### config.mk
export PLATFORM = ihp-sg13g2
export DESIGN_NAME = pipe_hazard_ctrl
export DESIGN_NICKNAME = d
export VERILOG_FILES = /design/src/rtl/pipe_hazard_ctrl.sv
export SDC_FILE = /design/constraint.sdc
export NUM_CORES = 1
export LEC_CHECK = 0
export BUFFER_PORTS_ARGS = -buffer_cell sg13g2_buf_2
export CAP_MARGIN = 20
export CORE_MARGIN = 20
export CORE_UTILIZATION = 50
export CTS_CLUSTER_DIAMETER = 50
export DETAILED_ROUTE_END_ITERATION = 12
export PLACE_DENSITY_LB_ADDON = 0.12
export SLEW_MARGIN = 20
export SYNTH_ARGS = -nofsm -noshare
export SYNTH_HDL_FRONTEND = slang
export SYNTH_SLANG_ARGS = --single-unit
### constraint.sdc
create_clock -name clk -period 3.59 [get_ports clk]
set_clock_uncertainty 0.2 [all_clocks]
set_input_delay 0.5385 -clock clk [delete_from_list [all_inputs] [get_ports clk]]
set_output_delay 0.5385 -clock clk [all_outputs]
set_load 0.01 [all_outputs]
### src/rtl/pipe_hazard_ctrl.sv
// Pipeline hazard controller for a 5-stage F/D/X/M/W RISC-V core.
// Tracks the instructions in X, M and W in a shadow scoreboard and derives
// load-use / RAW stalls, redirect flushes, X operand forwarding selects and
// saturating stall/flush event counters.
module pipe_hazard_ctrl #(
  parameter int unsigned AW             = 5,
  parameter bit          MODE_FWD       = 1'b1,
  parameter bit          RF_WRITE_FIRST = 1'b1,
  parameter int unsigned CNT_W          = 16
) (
  input  logic             clk,
  input  logic             rest,
  input  logic             d_valid,
  input  logic [AW-1:0]    d_rs1,
  input  logic [AW-1:0]    d_rs2,
  input  logic             d_use_rs1,
  input  logic             d_use_rs2,
  input  logic [AW-1:0]    d_rd,
  input  logic             d_we,
  input  logic             d_load,
  input  logic             x_redirect,
  output logic             stall_fd,
  output logic             flush_d,
  output logic             bubble_x,
  output logic [1:0]       fwd_a_sel,
  output logic [1:0]       fwd_b_sel,
  output logic [1:0]       hz_state,
  output logic [CNT_W-1:0] stall_cnt,
  output logic [CNT_W-1:0] flush_cnt
);

  typedef struct packed {
    logic          valid;
    logic [AW-1:0] rd;
    logic          we;
    logic          load;
    logic [AW-1:0] rs1;
    logic [AW-1:0] rs2;
    logic          use_rs1;
    logic          use_rs2;
  } sb_t;

  typedef enum logic [1:0] {
    HZ_RUN   = 2'd0,
    HZ_STALL = 2'd1,
    HZ_FLUSH = 2'd2
  } hz_e;

  typedef enum logic [1:0] {
    FWD_RS1X  = 2'd0,
    FWD_ALUM  = 2'd1,
    FWD_DATAW = 2'd2
  } fwd_e;

  sb_t              r_x, r_m, r_w;
  sb_t              w_d;
  logic             w_src1, w_src2;
  logic             w_hit1, w_hit2;
  logic             w_hazard;
  logic             w_stall;
  hz_e              w_hz;
  fwd_e             w_fwd_a, w_fwd_b;
  logic [CNT_W-1:0] r_stall_cnt, r_flush_cnt;
  logic             w_unused;

  // Entry e writes architectural register r (x0 never counts as written).
  function automatic logic f_match(input sb_t e, input logic [AW-1:0] r);
    return e.valid & e.we & (e.rd != '0) & (e.rd == r);
  endfunction

  // Operand source for the X instruction: M beats W, otherwise register file.
  function automatic fwd_e f_fwd(input sb_t x, input sb_t m, input sb_t w,
                                 input logic [AW-1:0] rs, input logic use_rs);
    if (!x.valid || !use_rs) return FWD_RS1X;
    if (f_match(m, rs))      return FWD_ALUM;
    if (f_match(w, rs))      return FWD_DATAW;
    return FWD_RS1X;
  endfunction

  // Pack the D-stage decode into a scoreboard entry.
  always_comb begin
    w_d         = '0;
    w_d.valid   = d_valid;
    w_d.rd      = d_rd;
    w_d.we      = d_we;
    w_d.load    = d_load;
    w_d.rs1     = d_rs1;
    w_d.rs2     = d_rs2;
    w_d.use_rs1 = d_use_rs1;
    w_d.use_rs2 = d_use_rs2;
  end

  // Detect a RAW hazard between the D sources and in-flight writers.
  always_comb begin
    w_src1   = d_valid & d_use_rs1 & (d_rs1 != '0);
    w_src2   = d_valid & d_use_rs2 & (d_rs2 != '0);
    w_hit1   = 1'b0;
    w_hit2   = 1'b0;
    w_hazard = 1'b0;
    if (MODE_FWD) begin
      w_hit1   = f_match(r_x, d_rs1);
      w_hit2   = f_match(r_x, d_rs2);
      w_hazard = r_x.load & ((w_src1 & w_hit1) | (w_src2 & w_hit2));
    end else begin
      w_hit1   = f_match(r_x, d_rs1) | f_match(r_m, d_rs1) |
                 (!RF_WRITE_FIRST & f_match(r_w, d_rs1));
      w_hit2   = f_match(r_x, d_rs2) | f_match(r_m, d_rs2) |
                 (!RF_WRITE_FIRST & f_match(r_w, d_rs2));
      w_hazard = (w_src1 & w_hit1) | (w_src2 & w_hit2);
    end
  end

  // A redirect kills the wrong-path D instruction, so it overrides the stall.
  always_comb begin
    w_stall = w_hazard & !x_redirect & !rest;
    if (rest)            w_hz = HZ_RUN;
    else if (x_redirect) w_hz = HZ_FLUSH;
    else if (w_stall)    w_hz = HZ_STALL;
    else                 w_hz = HZ_RUN;
  end

  // X operand forwarding selects; idle in no-forwarding mode and in reset.
  always_comb begin
    w_fwd_a = FWD_RS1X;
    w_fwd_b = FWD_RS1X;
    if (MODE_FWD && !rest) begin
      w_fwd_a = f_fwd(r_x, r_m, r_w, r_x.rs1, r_x.use_rs1);
      w_fwd_b = f_fwd(r_x, r_m, r_w, r_x.rs2, r_x.use_rs2);
    end
  end

  // Shadow scoreboard: X takes D or a bubble, M and W always advance.
  always_ff @(posedge clk or posedge rest) begin
    if (rest) begin
      r_x <= '0;
      r_m <= '0;
      r_w <= '0;
    end else begin
      r_x <= bubble_x ? '0 : w_d;
      r_m <= r_x;
      r_w <= r_m;
    end
  end

  // Saturating stall and redirect event counters.
  always_ff @(posedge clk or posedge rest) begin
    if (rest) begin
      r_stall_cnt <= '0;
      r_flush_cnt <= '0;
    end else begin
      if (w_stall && (r_stall_cnt != '1))
        r_stall_cnt <= r_stall_cnt + CNT_W'(1);
      if (x_redirect && (r_flush_cnt != '1))
        r_flush_cnt <= r_flush_cnt + CNT_W'(1);
    end
  end

  assign stall_fd  = w_stall;
  assign flush_d   = x_redirect;
  assign bubble_x  = w_stall | x_redirect;
  assign fwd_a_sel = w_fwd_a;
  assign fwd_b_sel = w_fwd_b;
  assign hz_state  = w_hz;
  assign stall_cnt = r_stall_cnt;
  assign flush_cnt = r_flush_cnt;

  // W-stage source fields are carried for completeness but never consulted.
  assign w_unused = ^{r_w.load, r_w.rs1, r_w.rs2, r_w.use_rs1, r_w.use_rs2};

endmodule

==> results of run 1 <==
-- flip-flops by register name, indices dropped and copies added (netlist names) --
register / count
r_w: 7
stall_cnt: 16
flush_cnt: 16
r_x: 20
r_m: 7
-- placed cells by master, fill, tap and decap left out --
cell,count
sg13g2_inv_1,21
sg13g2_nand2_1,13
sg13g2_and4_1,6
sg13g2_buf_8,16
sg13g2_o21ai_1,5
sg13g2_nand4_1,9
sg13g2_nor2_1,9
sg13g2_nor2b_2,1
sg13g2_buf_1,16
sg13g2_nor4_1,9
sg13g2_nor3_1,5
sg13g2_a21oi_1,8
sg13g2_buf_4,1
sg13g2_mux2_1,5
sg13g2_xnor2_1,29
sg13g2_nand2b_1,5
sg13g2_a21o_1,1
sg13g2_nor2b_1,1
sg13g2_dfrbpq_1,66
sg13g2_xor2_1,19
sg13g2_and2_1,30
sg13g2_or2_1,1
sg13g2_and3_1,7
sg13g2_buf_2,63
sg13g2_nand3_1,18
-- worst max-delay path, delay by kind of cell --
family	cells	cell delay [ns]
compound gates	1	0.21
simple gates	4	0.58
buf+inv	3	0.22
-- logic make-up (layout without fill, tap and decap cells) --
family,count (synthesis),after routing,synth area share
flip-flops,66,66,0.598
AND/OR/NAND/NOR,114,114,0.201
AO/OA/AOI/OAI,14,14,0.0242
XOR/XNOR,48,48,0.129
buffers and inverters,15,117,0.0312
multiplexers,5,5,0.0168
-- metrics by stage --
step	util	total power, mW	instances	worst slack, ns	instance area, um2
after floorplan	-	1.17	262	1.49	5410
after global placement	0.585	1.23	333	1.39	5970
after detailed placement	0.585	1.24	333	1.29	5970
after CTS	0.631	1.79	364	1.28	6430
after global routing	0.631	1.84	364	1.17	6430
final	0.631	1.78	364	1.30	6430
-- power by group --
part	internal [mW]	switching (mW)	total (mW)
clock	0.347	0.207	0.554
sequential	1.07	0.0375	1.10
combinational	0.0643	0.0583	0.123
total	1.48	0.303	1.78
-- final cells by class --
cell class | count | area (um2)
Timing Repair Buffer | 79 | 688
Multi-Input combinational cell | 181 | 2010
Inverter | 7 | 38.1
Sequential cell | 66 | 3230
Fill cell | 523 | 3760
Clock inverter | 14 | 76.2
Clock buffer | 17 | 392
-- worst min path at each step --
stage	startpoint	endpoint	slack, ns	cells past startpoint
after CTS	r_x[19]	r_m[19]	0.005	0
after global routing	r_x[13]	r_m[13]	0.01	0
after floorplan	r_x[13]	r_m[13]	-0.008	0
after detailed placement	r_m[19]	r_w[19]	-0.003	0
final	r_x[13]	r_m[13]	0.006	0
after global placement	r_m[19]	r_w[19]	-0.004	0
-- routing by layer --
layer | wire length, um | share of wire | GRT usage | vias to the layer above
Metal1 | - | - | - | 1134
Metal2 | 5490 | 0.58 | 0.175 | 943
Metal3 | 3730 | 0.39 | 0.0936 | 36
Metal4 | 217 | 0.023 | 0.00154 | 0
Metal5 | 0 | 0 | 0 | -
-- Yosys cell counts (all sizes together) --
cell type / instances
or2: 1
inv: 7
nor2: 9
dfrbpq: 66
mux2: 5
and3: 7
buf: 8
nand4: 9
nor4: 9
nor2b: 2
and4: 6
nand2: 13
nor3: 5
xnor2: 29
a21o: 1
and2: 30
nand3: 18
o21ai: 5
nand2b: 5
xor2: 19
a21oi: 8
==> summary.json, run 1 <==
{
  "grt": {
    "grt_pass1_vias": 2271,
    "pin_count_of_the_biggest_net_entering_global_routing": 17,
    "grt.total_usage": 0.0649,
    "grt_pass1_wl_um": 14900,
    "antenna_found_initial": 0,
    "global_route.overflow_total": 0
  },
  "setup_path": {
    "worst-setup-path-type": "input pin to output pin",
    "crit_path_max_fanout": 7,
    "required_arrival_time_at_the_worst_endpoint_ns": 2.85,
    "worst-r2r-cell-count": 8,
    "rr_startpoint": "r_x[19]",
    "cpMostUsedCell": "sg13g2_buf_2",
    "critical_path.startpoint_type": "input pin",
    "crit_path_end": "bubble_x",
    "cp-end-kind": "output pin",
    "cp_cell_sequence": "buf_2 -> nor2b_2 -> and4_1 -> nand4_1 -> o21ai_1 -> nor2_1 -> inv_1 -> buf_2",
    "timing.critical_path.arrival_ns": 1.56,
    "critical-path-slowest-cell": "sg13g2_o21ai_1",
    "setup.reg_to_reg.worst_slack_ns": 1.75,
    "worstReg2RegEnd": "stall_cnt[0]",
    "timing.critical_path.slowest_cell_delay_ns": 0.21,
    "crit_path_start": "rest"
  },
  "sta": {
    "measured_slew_at_the_worst_slew_check_pin_ns": 0.408,
    "drv_slew": 0,
    "timing.slew.headroom": 0.837,
    "final_cycle_share": 0.639,
    "fin_crit_ns": 2.29,
    "hold_viol_final": 0,
    "setup_repair_after_global_routing_missed_its_margin": "no",
    "max_freq_ghz": 0.436,
    "hold_ws_ns": 0.00576,
    "number_of_max_fanout_violations_in_the_final_report": 1,
    "summed_negative_setup_slack_over_all_endpoints_ns": 0,
    "setup_viol_count_final": 0
  },
  "floorplanning": {
    "core_area_mm2": 0.0102,
    "boundaryPins": 64,
    "fp.dieArea_mm2": 0.0207,
    "chipWidth_um": 144,
    "die_h_um": 144,
    "row_count": 26,
    "num_tap_cells": 0,
    "floorplan.initialDensity": 0.531
  },
  "cells_and_area": {
    "nNetsFinal": 375,
    "antennaDiodeCount": 0,
    "layout-drive-gt1-share": 0.223,
    "area_delta_synth_final_pct": 19.0
  },
  "logic_synthesis": {
    "synthDominantAreaCellType": "sg13g2_dfrbpq_1",
    "syn_inst": 262,
    "yosys_register_bits": 66,
    "synth_sequential_area_ratio": 0.598,
    "synth.cell_area_mm2": 0.00541,
    "ys_top_cells_by_area": "sg13g2_dfrbpq_1 (60%), sg13g2_xnor2_1 (7.8%), sg13g2_xor2_1 (5.1%)",
    "avgSynthCellArea_um2": 20.6,
    "post_synth_num_cell_types": 26,
    "syn-num-nets": 285,
    "netlist.area_leader.share": 0.598,
    "yosysWarningCount": 1
  },
  "drt": {
    "drt_wl_total_um": 9440,
    "drc": 0,
    "postRouteAntennaNets": 0,
    "num_vias": 2113,
    "detail_route.vias_per_cell": 5.80,
    "routed_wire_length_per_instance_um": 25.9,
    "initial_drc_count": 111,
    "firstDrtPassIters": 4
  },
  "pwr": {
    "total_leakage_power_nw": 272,
    "p_per_area_mw_per_mm2": 277,
    "vdd_drop_max_mv": 2.81
  },
  "clock_network": {
    "cts-root-buf": "sg13g2_buf_4",
    "cts_resized": 0,
    "cts_hold_buf": 0,
    "cts-buffers-inserted": 17,
    "cts_buffer_depth": 2,
    "cts.clk_slew.worst_paths_ns": 0.03,
    "cts_tree": "done",
    "clk-insertion-delay-late_ns": 0.33,
    "cts_post_setup_buffers_inserted": 0,
    "clock-sinks": 66,
    "cts_htree_levels": 4
  },
  "run_status": {
    "outcome": "finished, violations left",
    "violated_checks": "fanout limit"
  },
  "placed_design": {
    "place.port_buffers": 63,
    "place_congestion": 0.542,
    "place_hpwl_um": 7480
  },
  "worst_hold_path": {
    "min_path_type": "flop to flop"
  },
  "run": {
    "maxCapViolCount": 0
  }
}
No activity file was read; power rests on OpenSTA's default activity.
==> run 2, diff against run 1 <==
clock period = 2.3 ns   (was 3.59 ns; I/O delays follow)
==> summary.json, run 2 (synthesized netlist as in run 1, its figures left out) <==
{
  "clock_network": {
    "cts-buffers-inserted": {"value": 17, "change": "unchanged"},
    "clk-insertion-delay-late": {"value": 0.33, "unit": "ns", "change": "about the same"},
    "cts.clk_slew.worst_paths": {"value": 0.03, "unit": "ns", "change": "about the same"},
    "cts_buffer_depth": {"value": 2, "change": "unchanged"},
    "cts-root-buf": {"value": "sg13g2_buf_4", "change": "unchanged"},
    "cts_tree": {"value": "done", "change": "unchanged"},
    "cts_htree_levels": {"value": 4, "change": "unchanged"},
    "clock-sinks": {"value": 66, "change": "unchanged"}
  },
  "cells_and_area": {
    "largest_register_ffs": {"value": 20, "change": "unchanged"},
    "commonest_non_fill_non_tap_cell_in_the_layout": {"value": "sg13g2_dfrbpq_1", "change": "unchanged"},
    "layout-drive-gt1-share": {"value": 0.213, "change": "was 0.223"},
    "filler_cell_count": {"value": 479, "change": "was 523"},
    "antennaDiodeCount": {"value": 0, "change": "unchanged"},
    "final_cell_mix": {"value": "sg13g2_dfrbpq_1 (66), sg13g2_buf_2 (63), sg13g2_and2_1 (30), sg13g2_xnor2_1 (29), sg13g2_inv_1 (21)", "change": "unchanged"},
    "layoutNonFillerInstCount": {"value": 385, "change": "was 364"},
    "nNetsFinal": {"value": 396, "change": "was 375"},
    "area_delta_synth_final": {"value": 25.2, "unit": "%", "change": "was 19.0%"},
    "largest_register": {"value": "r_x", "change": "unchanged"},
    "utilization": {"value": 0.665, "change": "was 0.631"}
  },
  "setup_path": {
    "cp-end-kind": {"value": "output pin", "change": "unchanged"},
    "crit_path_max_fanout": {"value": 7, "change": "unchanged"},
    "timing.critical_path.arrival": {"value": 1.55, "unit": "ns", "change": "was 1.56 ns"},
    "critical_path.startpoint_type": {"value": "input pin", "change": "unchanged"},
    "worst-setup-path-type": {"value": "input pin to output pin", "change": "unchanged"},
    "required_arrival_time_at_the_worst_endpoint": {"value": 1.75, "unit": "ns", "change": "was 2.85 ns"}
  },
  "sta": {
    "setup_repair_after_global_routing_missed_its_margin": {"value": "no", "change": "unchanged"},
    "final_cycle_share": 0.910,
    "measured_slew_at_the_worst_slew_check_pin": {"value": 0.387, "unit": "ns", "change": "was 0.408 ns"},
    "summed_negative_setup_slack_over_all_endpoints": {"value": 0, "unit": "ns", "change": "unchanged"},
    "setup_viol_count_final": {"value": 0, "change": "unchanged"},
    "hold_viol_final": {"value": 0, "change": "unchanged"},
    "fin_crit_ns": 2.09,
    "number_of_max_fanout_violations_in_the_final_report": {"value": 1, "change": "unchanged"},
    "hold_ws": {"value": 0.00513, "unit": "ns", "change": "was 0.00576 ns"},
    "timing.slew.headroom": {"value": 0.846, "change": "was 0.837"},
    "drv_slew": {"value": 0, "change": "unchanged"},
    "max_freq_ghz": 0.478
  },
  "floorplanning": {
    "fp.dieArea": {"value": 0.0207, "unit": "mm2", "change": "unchanged"},
    "die_h": {"value": 144, "unit": "um", "change": "unchanged"},
    "core_area": {"value": 0.0102, "unit": "mm2", "change": "unchanged"},
    "row_count": {"value": 26, "change": "unchanged"},
    "floorplan.initialDensity": {"value": 0.531, "change": "unchanged"},
    "chipWidth": {"value": 144, "unit": "um", "change": "unchanged"},
    "num_tap_cells": {"value": 0, "change": "unchanged"},
    "boundaryPins": {"value": 64, "change": "unchanged"}
  },
  "placed_design": {
    "place.port_buffers": {"value": 63, "change": "unchanged"},
    "place_hpwl": {"value": 7370, "unit": "um", "change": "was 7480 um"},
    "place_inst": {"value": 333, "change": "unchanged"},
    "place_congestion": {"value": 0.533, "change": "was 0.542"}
  },
  "worst_hold_path": {
    "min_path_type": {"value": "flop to flop", "change": "unchanged"}
  },
  "drt": {
    "firstDrtPassIters": {"value": 4, "change": "unchanged"},
    "num_vias": {"value": 2168, "change": "was 2113"},
    "drc": {"value": 0, "change": "unchanged"},
    "initial_drc_count": {"value": 126, "change": "was 111"},
    "detail_route.vias_per_cell": {"value": 5.63, "change": "was 5.80"},
    "drt_wl_total": {"value": 9510, "unit": "um", "change": "was 9440 um"},
    "postRouteAntennaNets": {"value": 0, "change": "unchanged"},
    "routed_wire_length_per_instance": {"value": 24.7, "unit": "um", "change": "was 25.9 um"}
  },
  "pwr": {
    "power": {"value": 2.80, "unit": "mW", "change": "was 1.78 mW"},
    "vdd_drop_max": {"value": 3.54, "unit": "mV", "change": "was 2.81 mV"},
    "p_per_area": {"value": 413, "unit": "mW/mm2", "change": "was 277 mW/mm2"},
    "total_leakage_power": {"value": 262, "unit": "nW", "change": "was 272 nW"}
  },
  "run": {
    "maxCapViolCount": {"value": 0, "change": "unchanged"}
  },
  "grt": {
    "pin_count_of_the_biggest_net_entering_global_routing": {"value": 17, "change": "unchanged"},
    "grt.total_usage": {"value": 0.0649, "change": "unchanged"},
    "global_route.overflow_total": {"value": 0, "change": "unchanged"},
    "grt_pass1_wl": {"value": 14900, "unit": "um", "change": "about the same"},
    "antenna_found_initial": {"value": 0, "change": "unchanged"},
    "grt_pass1_vias": {"value": 2235, "change": "was 2271"}
  },
  "run_status": {
    "violated_checks": {"value": "fanout limit", "change": "unchanged"},
    "outcome": {"value": "finished, violations left", "change": "unchanged"}
  }
}
-- run 2: cell types whose count changed in the layout (fill, tap and decap cells not counted) --
cell,change
sg13g2_nor2_2,+1
sg13g2_nor2_1,-1
sg13g2_buf_1,+1
sg13g2_dlygate4sd3_1,+20
-- run 2: path summary, 6_finish.rpt --
kind	start	to	slack, ns	cells past startpoint
max	d_rs1[0]	bubble_x	0.21	9
min	r_m[13]	r_w[13]	0.005	0
max reg2reg	r_x[19]	stall_cnt[13]	0.57	8
min reg2reg	r_m[13]	r_w[13]	0.005	0
max in group asynchronous	rest	r_x[18]	1.21	5
min in group asynchronous	rest	flush_cnt[0]	0.09	2
-- run 2: what timing repair did --
| item | in CTS | in global routing |
|---|---|---|
| hold buffers | 20 | 0 |
| hold endpoints to repair | 20 | 0 |
| setup buffers | 0 | 1 |
| setup endpoints to repair | 0 | 1 |
| resized for setup | 0 | 1 |
-- run 2: layout make-up --
cell class / count / area (um2) / share of cell area
repair buffers: 100 / 1020 / 0.151
flip-flops and latches: 66 / 3230 / 0.477
clock inverters: 14 / 76.2 / 0.0113
inverters: 7 / 38.1 / 0.00563
multi-input cells: 181 / 2010 / 0.297
clock buffers: 17 / 392 / 0.0579
-- run 2: worst max-delay path, stage by stage --
cell and delay [ns]:
sg13g2_dlygate4sd3_1 0.38, sg13g2_buf_2 0.10, sg13g2_nor4_1 0.15, sg13g2_nor3_1 0.07, sg13g2_o21ai_1 0.13, sg13g2_o21ai_1 0.11
sg13g2_nor2_2 0.13, sg13g2_inv_1 0.05, sg13g2_buf_2 0.09
-- run 2: where the power goes --
group	switching, mW	internal, mW
Clock	0.324	0.541
Sequential	0.0576	1.66
Combinational	0.0925	0.119
Total	0.474	2.32
-- run 2: per-layer routing --
metal | up-vias | GRT usage | wire length [um] | part of all wire
Metal1 | 1179 | - | - | -
Metal2 | 946 | 0.177 | 5490 | 0.58
Metal3 | 43 | 0.0907 | 3700 | 0.39
Metal4 | 0 | 0.00308 | 320 | 0.034
Metal5 | - | 0 | 0 | 0
-- run 2: per-stage QoR --
| step | instance area, um2 | setup slack, ns |
|---|---|---|
| 3_3_place_gp | 5960 | 0.422 |
| 5_1_grt | 6770 | 0.0838 |
| 2_1_floorplan | 5410 | 0.393 |
| 6_report | 6770 | 0.207 |
| 3_5_place_dp | 5970 | 0.353 |
| 4_1_cts | 6760 | 0.0183 |
==> run 3, diff against run 2 <==
CORE_UTILIZATION = 40   (was 50)
SETUP_SLACK_MARGIN = 0.2   (was default)
==> summary.json, run 3 (synthesized netlist as in run 1, its figures left out) <==
{
  "cells_and_area": {
    "commonest_non_fill_non_tap_cell_in_the_layout": {"value": "sg13g2_dfrbpq_1", "change": "unchanged"},
    "finish.instance_area": {"value": 0.00680, "unit": "mm2", "change": "was 0.00677 mm2"},
    "area_delta_synth_final": {"value": 25.7, "unit": "%", "change": "was 25.2%"},
    "utilization": {"value": 0.518, "change": "was 0.665"},
    "nNetsFinal": {"value": 399, "change": "was 396"},
    "layout-drive-gt1-share": {"value": 0.216, "change": "was 0.213"},
    "largest_register_ffs": {"value": 20, "change": "unchanged"},
    "antennaDiodeCount": {"value": 0, "change": "unchanged"},
    "final_cell_mix": {"value": "sg13g2_dfrbpq_1 (66), sg13g2_buf_2 (65), sg13g2_and2_1 (30), sg13g2_xnor2_1 (29), sg13g2_inv_1 (21)", "change": "was sg13g2_dfrbpq_1 (66), sg13g2_buf_2 (63), sg13g2_and2_1 (30), sg13g2_xnor2_1 (29), sg13g2_inv_1 (21)"},
    "largest_register": {"value": "r_x", "change": "unchanged"}
  },
  "run_status": {
    "outcome": {"value": "finished, violations left", "change": "unchanged"},
    "violated_checks": {"value": "fanout limit", "change": "unchanged"}
  },
  "clock_network": {
    "cts.clk_slew.worst_paths": {"value": 0.03, "unit": "ns", "change": "about the same"},
    "cts_post_setup_buffers_inserted": {"value": 0, "change": "unchanged"},
    "clk-insertion-delay-late": {"value": 0.33, "unit": "ns", "change": "about the same"},
    "cts_tree": {"value": "done", "change": "unchanged"},
    "cts-buffers-inserted": {"value": 17, "change": "unchanged"},
    "clock-sinks": {"value": 66, "change": "unchanged"},
    "cts_buffer_depth": {"value": 2, "change": "unchanged"},
    "cts-root-buf": {"value": "sg13g2_buf_4", "change": "unchanged"},
    "cts_htree_levels": {"value": 4, "change": "unchanged"}
  },
  "drt": {
    "postRouteAntennaNets": {"value": 0, "change": "unchanged"},
    "detail_route.vias_per_cell": {"value": 5.53, "change": "was 5.63"},
    "routed_wire_length_per_instance": {"value": 24.5, "unit": "um", "change": "was 24.7 um"},
    "drc": {"value": 0, "change": "unchanged"},
    "firstDrtPassIters": {"value": 4, "change": "unchanged"},
    "initial_drc_count": {"value": 96, "change": "was 126"},
    "num_vias": {"value": 2144, "change": "was 2168"},
    "drt_wl_total": {"value": 9500, "unit": "um", "change": "was 9510 um"}
  },
  "floorplanning": {
    "chipWidth": {"value": 156, "unit": "um", "change": "was 144 um"},
    "row_count": {"value": 30, "change": "was 26"},
    "boundaryPins": {"value": 64, "change": "unchanged"},
    "core_area": {"value": 0.0131, "unit": "mm2", "change": "was 0.0102 mm2"},
    "floorplan.initialDensity": {"value": 0.412, "change": "was 0.531"},
    "fp.dieArea": {"value": 0.0244, "unit": "mm2", "change": "was 0.0207 mm2"},
    "die_h": {"value": 156, "unit": "um", "change": "was 144 um"},
    "num_tap_cells": {"value": 0, "change": "unchanged"}
  },
  "grt": {
    "globalRoutemetal2Util": {"value": 0.143, "change": "was 0.177"},
    "grt.total_usage": {"value": 0.0550, "change": "was 0.0649"},
    "use_metal4": {"value": 0, "change": "was 0.00308"},
    "pin_count_of_the_biggest_net_entering_global_routing": {"value": 17, "change": "unchanged"},
    "gr-usage-metal3": {"value": 0.0839, "change": "was 0.0907"},
    "grt_pass1_wl": {"value": 14500, "unit": "um", "change": "was 14900 um"},
    "global_route.overflow_total": {"value": 0, "change": "unchanged"},
    "global_route.peak_usage_layer": {"value": "Metal2", "change": "unchanged"},
    "antenna_found_initial": {"value": 0, "change": "unchanged"},
    "grt_pass1_vias": {"value": 2296, "change": "was 2235"}
  },
  "pwr": {
    "net-switching-power": {"value": 0.484, "unit": "mW", "change": "was 0.474 mW"},
    "vdd_drop_max": {"value": 3.50, "unit": "mV", "change": "was 3.54 mV"},
    "internal-power": {"value": 2.32, "unit": "mW", "change": "about the same"},
    "total_leakage_power": {"value": 436, "unit": "nW", "change": "was 262 nW"},
    "p_seq_frac": {"value": 0.613, "change": "was 0.615"},
    "comb_power_share": {"value": 0.076, "change": "was 0.075"},
    "clock_power_share": {"value": 0.311, "change": "was 0.309"},
    "p_per_area": {"value": 413, "unit": "mW/mm2", "change": "about the same"},
    "power.share.switching": {"value": 0.172, "change": "was 0.169"}
  },
  "placed_design": {
    "place.port_buffers": {"value": 63, "change": "unchanged"},
    "placement.cell_area": {"value": 0.00600, "unit": "mm2", "change": "was 0.00597 mm2"},
    "place_congestion": {"value": 0.511, "change": "was 0.533"},
    "place_hpwl": {"value": 7350, "unit": "um", "change": "was 7370 um"}
  },
  "setup_path": {
    "required_arrival_time_at_the_worst_endpoint": {"value": 1.75, "unit": "ns", "change": "about the same"},
    "timing.critical_path.arrival": {"value": 1.44, "unit": "ns", "change": "was 1.55 ns"},
    "cp-end-kind": {"value": "output pin", "change": "unchanged"},
    "critical_path.startpoint_type": {"value": "flop", "change": "was input pin"},
    "crit_path_max_fanout": {"value": 7, "change": "unchanged"},
    "worst-setup-path-type": {"value": "flop to output pin", "change": "was input pin to output pin"}
  },
  "sta": {
    "final_cycle_share": {"value": 0.864, "change": "was 0.910"},
    "setup_repair_after_global_routing_missed_its_margin": {"value": "no", "change": "unchanged"},
    "drv_slew": {"value": 0, "change": "unchanged"},
    "hold_viol_final": {"value": 0, "change": "unchanged"},
    "hold_ws": {"value": 0.00207, "unit": "ns", "change": "was 0.00513 ns"},
    "measured_slew_at_the_worst_slew_check_pin": {"value": 0.380, "unit": "ns", "change": "was 0.387 ns"},
    "timing.slew.headroom": {"value": 0.848, "change": "was 0.846"},
    "setup_viol_count_final": {"value": 0, "change": "unchanged"},
    "number_of_max_fanout_violations_in_the_final_report": {"value": 1, "change": "unchanged"},
    "fin_crit": {"value": 1.99, "unit": "ns", "change": "was 2.09 ns"},
    "summed_negative_setup_slack_over_all_endpoints": {"value": 0, "unit": "ns", "change": "unchanged"},
    "max_freq": {"value": 0.503, "unit": "GHz", "change": "was 0.478 GHz"}
  },
  "worst_hold_path": {
    "min_path_type": {"value": "flop to flop", "change": "unchanged"}
  },
  "run": {
    "maxCapViolCount": {"value": 0, "change": "unchanged"}
  }
}
-- run 3: timing repair --
item	in CTS	in global routing
hold buffers	20	0
hold endpoints to repair	20	0
gates resized for setup	0	1
setup endpoints to repair	0	1
-- run 3: worst paths after layout --
| kind | from | end | slack [ns] | cells past startpoint |
|---|---|---|---|---|
| max | r_x[18] | stall_fd | 0.31 | 7 |
| min | r_x[19] | r_m[19] | 0.002 | 0 |
| max reg2reg | stall_cnt[0] | stall_cnt[7] | 0.64 | 6 |
| min reg2reg | r_x[19] | r_m[19] | 0.002 | 0 |
| max in group asynchronous | rest | flush_cnt[2] | 1.24 | 5 |
| min in group asynchronous | rest | r_x[19] | 0.11 | 2 |
-- run 3: layout make-up --
type | instances | area, um2
inverters | 7 | 38.1
multi-input cells | 181 | 2010
repair buffers | 103 | 1050
clock buffers | 17 | 392
flip-flops and latches | 66 | 3230
clock inverters | 14 | 76.2
fillers | 748 | 6320
-- run 3: metrics by stage --
stage	instances	power [mW]	setup WS (ns)
global placement	337	1.93	0.425
detailed placement	337	1.93	0.403
finish	388	2.81	0.312
floorplan	262	1.83	0.393
global route	388	2.90	0.201
CTS	388	2.83	0.251
-- run 3: worst max-delay path, cell delays in order (launching register included) --
cell             delay (ns)
sg13g2_dfrbpq_1        0.22
sg13g2_xor2_1          0.12
sg13g2_nor3_1          0.18
sg13g2_nand4_1         0.16
sg13g2_o21ai_1         0.08
sg13g2_buf_2           0.14
sg13g2_buf_1           0.11
sg13g2_buf_2           0.10
-- run 3: power groups by stage --
stage               sequential [mW]  combinational [mW]  clock (mW)
floorplan                      1.74              0.0936           0
global placement               1.74               0.194           0
detailed placement             1.74               0.195           0
CTS                            1.72               0.216       0.893
global route                   1.73               0.233       0.941
finish                         1.72               0.212       0.874
-- run 3: metal layers --
layer | part of all wire | routed length [um] | vias up
Metal1 | - | - | 1180
Metal2 | 0.57 | 5370 | 948
Metal3 | 0.42 | 4030 | 16
Metal4 | 0.011 | 100 | 0
Metal5 | 0 | 0 | -
